--- config.mk ---
export PLATFORM = asap7
export DESIGN_NAME = mul_product_drain
export DESIGN_NICKNAME = d
export VERILOG_FILES = /design/src/rtl/mul_product_drain.sv
export SDC_FILE = /design/constraint.sdc
export NUM_CORES = 1
export LEC_CHECK = 0
export BUFFER_PORTS_ARGS = -buffer_cell BUFx2_ASAP7_75t_R
export CORE_MARGIN = 1
export CORE_UTILIZATION = 60
export CORNER = BC
export DETAILED_ROUTE_END_ITERATION = 16
export PLACE_DENSITY = 0.94
export SLEW_MARGIN = 15
export SYNTH_ARGS = -nofsm -noshare
export SYNTH_HDL_FRONTEND = slang
export SYNTH_SLANG_ARGS = --single-unit
--- constraint.sdc ---
# times in ps, capacitances in fF
create_clock -name clk -period 390 [get_ports clk]
set_clock_uncertainty 20 [all_clocks]
set_input_delay 19.5 -clock clk [delete_from_list [all_inputs] [get_ports clk]]
set_output_delay 19.5 -clock clk [all_outputs]
set_load 5 [all_outputs]
--- src/rtl/mul_product_drain.sv ---
// Buffers full-width multiplier products in a 2-deep FIFO and drains each one
// onto a half-width bus as a LO word followed by a HI word.
module mul_product_drain #(
  parameter int DATA_WIDTH = 32,
  parameter int CNT_WIDTH  = 8
) (
  input  logic                    clk,
  input  logic                    clr,
  input  logic [2*DATA_WIDTH-1:0] in_product,
  input  logic                    in_valid,
  output logic                    in_ready,
  output logic [DATA_WIDTH-1:0]   out_data,
  output logic                    out_valid,
  input  logic                    out_ready,
  output logic                    out_last,
  output logic [DATA_WIDTH-1:0]   hi_reg,
  output logic [DATA_WIDTH-1:0]   lo_reg,
  output logic [CNT_WIDTH-1:0]    done_count
);

  localparam int PW = 2 * DATA_WIDTH;

  typedef enum logic {
    PH_LO = 1'b0,
    PH_HI = 1'b1
  } phase_t;

  logic [PW-1:0]         mem_reg [0:1];
  logic [1:0]            count_reg, count_next;
  logic                  rd_ptr_reg, rd_ptr_next;
  logic                  wr_ptr_reg, wr_ptr_next;
  phase_t                phase_reg, phase_next;
  logic [DATA_WIDTH-1:0] hi_next, lo_next;
  logic [CNT_WIDTH-1:0]  done_next;
  logic [PW-1:0]         head;
  logic                  push, xfer, pop;

  assign in_ready  = (count_reg != 2'd2);
  assign out_valid = (count_reg != 2'd0);
  assign push      = in_valid && in_ready;
  assign xfer      = out_valid && out_ready;
  assign pop       = xfer && (phase_reg == PH_HI);
  assign head      = mem_reg[rd_ptr_reg];

  // Storage is left unreset; entries are only visible while count is non-zero.
  generate
    for (genvar gi = 0; gi < 2; gi++) begin : g_entry
      always_ff @(posedge clk) begin
        if (push && (wr_ptr_reg == 1'(gi))) begin
          mem_reg[gi] <= in_product;
        end
      end
    end
  endgenerate

  always_comb begin
    out_data = '0;
    out_last = 1'b0;
    if (out_valid) begin
      out_last = (phase_reg == PH_HI);
      out_data = (phase_reg == PH_HI) ? head[PW-1:DATA_WIDTH] : head[DATA_WIDTH-1:0];
    end
  end

  always_comb begin
    count_next  = count_reg;
    rd_ptr_next = rd_ptr_reg;
    wr_ptr_next = wr_ptr_reg;
    phase_next  = phase_reg;
    hi_next     = hi_reg;
    lo_next     = lo_reg;
    done_next   = done_count;

    if (push) begin
      wr_ptr_next = ~wr_ptr_reg;
    end

    case (phase_reg)
      PH_LO: begin
        if (xfer) begin
          phase_next = PH_HI;
        end
      end
      PH_HI: begin
        if (xfer) begin
          phase_next  = PH_LO;
          rd_ptr_next = ~rd_ptr_reg;
          hi_next     = head[PW-1:DATA_WIDTH];
          lo_next     = head[DATA_WIDTH-1:0];
          done_next   = done_count + CNT_WIDTH'(1);
        end
      end
      default: phase_next = PH_LO;
    endcase

    // Concurrent push and pop leave occupancy untouched.
    if (push && !pop) begin
      count_next = count_reg + 2'd1;
    end else if (pop && !push) begin
      count_next = count_reg - 2'd1;
    end
  end

  always_ff @(posedge clk or posedge clr) begin
    if (clr) begin
      count_reg  <= 2'd0;
      rd_ptr_reg <= 1'b0;
      wr_ptr_reg <= 1'b0;
      phase_reg  <= PH_LO;
      hi_reg     <= '0;
      lo_reg     <= '0;
      done_count <= '0;
    end else begin
      count_reg  <= count_next;
      rd_ptr_reg <= rd_ptr_next;
      wr_ptr_reg <= wr_ptr_next;
      phase_reg  <= phase_next;
      hi_reg     <= hi_next;
      lo_reg     <= lo_next;
      done_count <= done_next;
    end
  end

endmodule
* Word-level counts from Yosys, hierarchy flattened *
Memory sizes are Yosys's and may differ from the RTL's.
Cells that the tools add are included.

operators by class
  add/subtract/negate cells = 3
  multiply operators = 0
  divide/modulo/power cells = 0
  $lt $le $gt $ge = 0
  eq/ne operators = 1
  shifts and indexed selects = 0
  mux-type cells = 15
  bitwise logic cells = 3
  reductions and logical operators = 13

operators by type and width
  cell                                              count
  2-to-1 mux 32 bit                                 2
  2-to-1 mux 64 bit                                 1
  OR reduction 64 bit                               1
  2-to-1 mux 1 bit                                  9
  adder 8 x 1 -> 8 bit, second input constant       1
  logical AND 1 bit                                 7
  2-to-1 mux 2 bit                                  2
  nonzero test 2 bit                                2
  NOT 1 bit                                         3
  adder 2 x 1 -> 2 bit, second input constant       1
  logical NOT 1 bit                                 2
  != test 2 bit, second input constant              1
  case mux 1 bit (2 select lines)                   1
  AND reduction 2 bit                               1
  subtractor 2 x 1 -> 2 bit, second input constant  1

word-level totals
  register bits after elaboration = 77
  bits in latches = 0
  RAM bits = 128
  bits in read-only memories = 0
  output and inout port bits = 107
  word-level logic and storage cells = 43
  memories = 1

memory list
  memory   words  width  rd ports  clocked after memory_dff  write ports  RTL line  source
  mem_reg  2      64     1         0                         1            28        logic [PW-1:0] mem_reg [0:1];

* Depth between registers and ports, before layout *
Gate-level depths: netlist (run 1).

  word-level depth = 7
  gate-level depth with buffers = 8
  gate-level depth less buffers = 5

* Worst setup path after synthesis (run 1) *
Ideal clock, no wire load.

  path kind = flip-flop to output port
  start point = register count_reg[1]
  end point = output port out_data[22]
  arrival time = 155.3 ps
  data required time = 350.5 ps
  setup slack = 195.2 ps
  cell stages (with the launch flop) = 7
  cells stage by stage = DFFASRHQNx1 > BUFx6f > AO21x2 > INVx2 > BUFx6f > BUFx2 > AO22x1

between the ends
  cells in the longest elaborated chain, start to end = 2

RTL lines
  what                      RTL line  source
  start: declaration        29        logic [1:0] count_reg, count_next;
  start signal: assignment  114       count_reg <= count_next;
  nonzero test 2 bit        39        assign out_valid = (count_reg != 2'd0);
  2-to-1 mux 32 bit         59        if (out_valid) begin
  end: declaration          12        output logic [DATA_WIDTH-1:0] out_data,

No other way between the ends.

* Final worst setup path (run 1) *
  start point = register rd_ptr_reg
  end point = output port out_data[29]

between the ends
  cells in the longest elaborated chain, start to end = 3

RTL lines
  what                      RTL line  source
  start: declaration        30        logic rd_ptr_reg, rd_ptr_next;
  start signal: assignment  115       rd_ptr_reg <= rd_ptr_next;
  memory read (2 x 64 bit)  -
  2-to-1 mux 32 bit         61        out_data = (phase_reg == PH_HI) ? head[PW-1:DATA_WIDTH] : head[DATA_WIDTH-1:0];
  2-to-1 mux 32 bit         59

No other way between the ends.

==> results of run 1 <==
-- cell usage in the layout (no fill, tap or decap), drive strengths merged --
| cell type | n |
|---|---|
| AND2 | 69 |
| AND3 | 2 |
| AND4 | 1 |
| AO21 | 195 |
| AO22 | 32 |
| AOI211 | 1 |
| BUF | 628 |
| DFFASRHQN | 77 |
| DFFHQN | 128 |
| INV | 143 |
| NAND2 | 66 |
| NOR2 | 129 |
| OA21 | 65 |
| OA211 | 3 |
| OAI21 | 1 |
| OR2 | 1 |
| OR3 | 1 |
| OR4 | 2 |
| TIEHI | 77 |
| XNOR2 | 11 |
-- layout make-up --
type,count,share of cell area [%]
clock buffers,40,3.06
clock inverters,1,0.0398
inverters,142,3.41
multi-input cells,579,29.8
flip-flops and latches,205,36.4
well taps,108,1.72
tie cells,77,1.84
repair buffers,588,23.8
-- logic make-up (layout without fill, tap and decap cells) --
group / Yosys count / after routing
xor gates and xnor gates: 11 / 11
buffers and inverters: 206 / 771
AOI/OAI and AO/OA: 297 / 297
DFF: 205 / 205
and+or+nand+nor: 271 / 271
other: 1 / 77
-- path summary, 6_finish.rpt --
check | from | depth (start not counted) | slack [ps] | to
max in group asynchronous | clr | 7 | 292 | hi_reg[24]$_DFFE_PP0P_
max reg2reg | count_reg[1]$_DFFE_PP0P_ | 5 | 91 | lo_reg[1]$_DFFE_PP0P_
min in group asynchronous | clr | 7 | 3 | lo_reg[24]$_DFFE_PP0P_
min reg2reg | done_count[7]$_DFFE_PP0P_ | 2 | 23 | done_count[7]$_DFFE_PP0P_
min | out_ready | 6 | 3 | phase_reg$_DFF_PP0_
max | rd_ptr_reg$_DFFE_PP0P_ | 5 | 20 | out_data[29]
-- metal layers --
layer / wire (um) / track usage, % / share of wire [%]
M7: 0 / 0 / 0
M3: 1970 / 31.2 / 55
M4: 481 / 3.63 / 13
M2: 1030 / 27.2 / 29
M5: 124 / 2.89 / 3.4
M6: 0 / 0 / 0
-- repair_timing --
item                       CTS  global route
setup endpoints to repair    0             0
hold buffers               270           133
resized for setup            0             0
hold endpoints to repair   203           124
-- synth_stat cells (2+ instances only) --
master	count	area, sq um
XNOR2x2	8	1.28
AND3x1	2	0.175
NOR2x1	129	11.3
XNOR2x1	3	0.525
AO21x2	21	2.14
OR4x1	2	0.204
OA21x2	65	6.63
DFFASRHQNx1	77	29.2
OA211x2	3	0.350
BUFx3	4	0.350
BUFx6f	11	1.60
INVx1	141	6.17
AO22x1	32	4.20
AND2x2	68	5.95
BUFx2	36	2.62
AO21x1	174	15.2
DFFHQNx1	128	37.3
NAND2x1	65	5.69
BUFx4f	12	1.40
-- worst reg2reg max path, stage delays in order, from the launching register on --
cell	delay (ps)
DFFASRHQNx1	59
AO21x2	22
INVx2	30
NAND2x2	61
BUFx6f	52
AO21x1	38
-- report_power, final --
| part | internal, mW | switching, mW |
|---|---|---|
| clock | 0.350 | 0.284 |
| combinational | 1.40 | 1.59 |
| sequential | 1.49 | 0.278 |
| total | 3.24 | 2.15 |
==> results_dict.tcl, run 1 <==
set metrics [dict create \
    largest_reg_flops 128 \
    fin_cells 1740 \
    path_buf_inv 2 \
    place_ws_ps 118 \
    syn-cell-area_sq_um 134 \
    cp.required_ps 351 \
    crit_path_max_fanout 93 \
    synth_comb_area_leader "compound AO/OA/AOI/OAI gates" \
    start_util_pct 61.7 \
    fin_util_pct 84.5 \
    slowest_delay_ps 46 \
    critical-path-slowest-cell "DFFASRHQNx1" \
    drtAntennaViolNets 0 \
    fillCellCount 727 \
    yosysSeqAreaShare_pct 49.8 \
    routedWlPerCell_um 2.07 \
    synth_fa_ha_area_share_pct 0 \
    final.setup.tns_ps 0 \
    nets 1684 \
    clockBufferDepth 3 \
    cp_cell_sequence "BUFx6f, NAND2x1, OA21x2, AO22x1, BUFx2" \
    drt_wl_total_um 3610 \
    report.final.hold_viol_count 0 \
    slew_headroom_pct 18.7 \
    grt_pass1_vias 10300 \
    status "completed" \
    critPathLaunchType "flop" \
    grtUsageTotal_pct 13.5 \
    finalSetupViolCount 0 \
    area_growth_pct 37.0 \
    grt_overflow 0 \
    fin_crit_sh_pct 94.9 \
    via_per_inst 6.54 \
    power_leakage_nw 97.5 \
    hpwl_um 1860 \
    rows 54 \
    rsz0062_at_grt "false" \
    drv_cap 0 \
    yosys.area_share.simple_pct 17.9 \
    ys_warn_count 1 \
    core_sq_um 217 \
    io_pins 175 \
    htreeDepth 1 \
    clk_latency_ps 72 \
    worst_pin_slew_ps 260 \
    cts_setup_buffers 0 \
    final_area_sq_um 183 \
    cts_made_buffers 23 \
    place_inst 1296 \
    dr.pass1.iters 6 \
    cp.arrival_ps 331 \
    avgSynthCellArea_sq_um 0.135 \
    critPathKind "flop to output port" \
    clock.fmax_mhz 2700 \
    synth_compound_area_share_pct 21.6 \
    die_w_um 16.9 \
    place.gp.congestion 0.555 \
    die_h_um 16.9 \
    hold_path_class "primary input to flop" \
    ys.flop_type "DFFHQNx1" \
    grt_pass1_wl_um 5000 \
    ir_worst_vdd_v 0.0126 \
    io_buffer_count 174 \
    multi_input_area_sq_um 54.5 \
    setup_ws_ps 20.0 \
    async_flop_share_pct 37.6 \
    grt_max_degree 94 \
    drcViolationCount 0 \
    placed_area_sq_um 148 \
    total_power_mw 5.39 \
    fin_hold_ws_ps 2.61 \
    antennaDiodeCount 0 \
    drive_gt1_share_pct 49.0 \
    cts_root_buffer "BUFx4" \
    register_area_sq_um 66.5 \
    finalMaxSlewViolations 0 \
    layout_min_cycle_time_ps 370 \
    cp_top_family "buffers and inverters" \
    die_area_sq_um 286 \
    vias 11400 \
    cts_tree "done" \
    yosys_register_bits 205 \
    clock-sinks 205 \
    synth_xor_area_share_pct 1.35 \
    syn_inst 991 \
    powerDensity_nw_per_um2 29500 \
    endpoint_kind "output port" \
    drtIter0Drc 211 \
    synth_cell_type_count 29 \
    clk_pin_slew_worst_paths_ps 13 \
]
No activity file was read; power rests on OpenSTA's default activity.
==> run 2: changes to the inputs <==
Settings changed: BUFFER_PORTS_ARGS -buffer_cell BUFx2_ASAP7_75t_R to not set, CELL_PAD_IN_SITES_DETAIL_PLACEMENT set to 0, CELL_PAD_IN_SITES_GLOBAL_PLACEMENT set to 2, CORE_UTILIZATION 60 to 44, DONT_BUFFER_PORTS set to 1, HOLD_SLACK_MARGIN set to 12.0, PLACE_DENSITY 0.94 to 0.95.
==> run 2 against run 1 <==
Net effect:
- the run now ends with negative hold slack unresolved
- fmax up 12%
- sequential share of layout area rose by 0.48 points
- hold slack lost 23 ps
- register-to-register slack better by 5 ps
- setup slack better by 38 ps
- largest power group unchanged
- highest routed layer unchanged
==> results_dict.tcl, run 2 (same netlist as run 1, synthesis figures left out) <==
set metrics [dict create \
    io_buffer_count 0 \
    dr.pass1.iters 4 \
    fin_crit_sh_pct 85.0 \
    final.setup.tns_ps 0 \
    cts_made_buffers 24 \
    clk_latency_ps 72 \
    cts_resized 0 \
    cts_hold_buf 239 \
    start_util_pct 44.4 \
    top_layer_used "M5" \
    htreeDepth 1 \
    ir_worst_vdd_v 0.00671 \
    drv_cap 0 \
    die_w_um 19.4 \
    rsz0062_at_grt "false" \
    routedWlPerCell_um 1.85 \
    hpwl_um 1910 \
    clk_pin_slew_worst_paths_ps 12 \
    clockBufferDepth 3 \
    drtAntennaViolNets 0 \
    drcViolationCount 0 \
    fin_hold_ws_ps -20.4 \
    cp.required_ps 351 \
    layout_commonest_cell "BUFx2" \
    fin_util_pct 60.1 \
    finalMaxSlewViolations 0 \
    drtIter0Drc 212 \
    grt_pass1_vias 8663 \
    critPathLaunchType "flop" \
    slew_headroom_pct 50.0 \
    area_growth_pct 35.2 \
    grt_overflow 0 \
    grt_pass1_wl_um 4420 \
    failed_checks "negative hold slack" \
    finalSetupViolCount 0 \
    cts_root_buffer "BUFx4" \
    wl_m4_um 309 \
    cts_tree "done" \
    status "finished with violations" \
    report.final.hold_viol_count 22 \
    drt-m2-wl_um 1100 \
    clock.fmax_mhz 3020 \
    endpoint_kind "output port" \
    die_area_sq_um 377 \
    power_leakage_nw 95.9 \
    final_area_sq_um 181 \
    drive_gt1_share_pct 47.5 \
    layout_common_cells "BUFx2 (538), AO21x1 (174), INVx1 (140)" \
    layout_min_cycle_time_ps 332 \
    cp.arrival_ps 292 \
    io_pins 175 \
    m3WireLength_um 1660 \
    largest_reg_flops 128 \
    worst_pin_slew_ps 160 \
    vias 10400 \
    drt_wl_total_um 3180 \
    antennaDiodeCount 0 \
    rows 64 \
    crit_path_max_fanout 36 \
    clock-sinks 205 \
    via_per_inst 6.06 \
    nets 1637 \
    hold_path_class "primary input to flop" \
    die_h_um 19.4 \
    grtUsageTotal_pct 9.04 \
    cts_setup_buffers 0 \
    placed_area_sq_um 136 \
    powerDensity_nw_per_um2 28900 \
    core_sq_um 300 \
    critPathKind "flop to output port" \
    place.gp.congestion 0.551 \
    grt_max_degree 69 \
]
run 2: cell count changes in the layout (fill, tap and decap cells not counted):
cell and delta:
BUFx2 -50, BUFx3 +4, BUFx12 +1, BUFx4f +1, BUFx6f -1, BUFx8 +1, INVx3 -1
run 2: area by class of cell:
| cell class | instances | area [sq um] |
|---|---|---|
| Fill cell | 1499 | 120 |
| Sequential cell | 205 | 66.5 |
| Multi-Input combinational cell | 579 | 54.5 |
| Timing Repair Buffer | 540 | 40.0 |
| Inverter | 142 | 6.24 |
| Clock buffer | 44 | 6.20 |
| Tap cell | 128 | 3.73 |
| Tie cell | 77 | 3.37 |
run 2: critical path, stage by stage, from the launching register on:
cell and delay, ps:
DFFASRHQNx1 86, BUFx6f 35, NAND2x1 22, OA21x2 21, AO22x1 32
run 2: where the power goes:
group | leakage (nW) | switching, mW | internal (mW)
Combinational | 61.9 | 1.50 | 1.28
Clock | 5.12 | 0.284 | 0.387
Sequential | 28.8 | 0.277 | 1.49
Total | 95.9 | 2.06 | 3.16
run 2: path summary, 6_finish.rpt:
path                                      startpoint  cells past startpoint                         to  slack (ps)
setup / recovery              rd_ptr_reg$_DFFE_PP0P_                      4               out_data[25]          58
hold reg to reg            done_count[4]$_DFFE_PP0P_                      1  done_count[4]$_DFFE_PP0P_          23
min in group asynchronous                        clr                      7     lo_reg[13]$_DFFE_PP0P_          16
max in group asynchronous                        clr                      8      hi_reg[1]$_DFFE_PP0P_         268
hold / removal                        in_product[50]                      5   mem_reg[1][50]$_DFFE_PP_         -20
setup reg to reg            count_reg[1]$_DFFE_PP0P_                      6        phase_reg$_DFF_PP0_          96
run 2: metrics by stage:
stage | hold WS, ps | setup slack [ps] | instances | total power [mW]
floorplan | 3.08 | 195 | 1067 | 3.98
CTS | -71.7 | 64.3 | 1428 | 5.06
detailed placement | 3.34 | 108 | 1145 | 4.14
global route | -24.4 | 48.1 | 1715 | 5.39
finish | -20.4 | 58.4 | 1715 | 5.22
global placement | 3.22 | 109 | 1145 | 4.12
run 2: routing by layer:
| metal | vias up | GRT usage (%) |
|---|---|---|
| M1 | 4197 | - |
| M2 | 5539 | 19.4 |
| M3 | 529 | 18.8 |
| M4 | 128 | 3.24 |
| M5 | 0 | 2.56 |
| M6 | 0 | 0 |
| M7 | - | 0 |
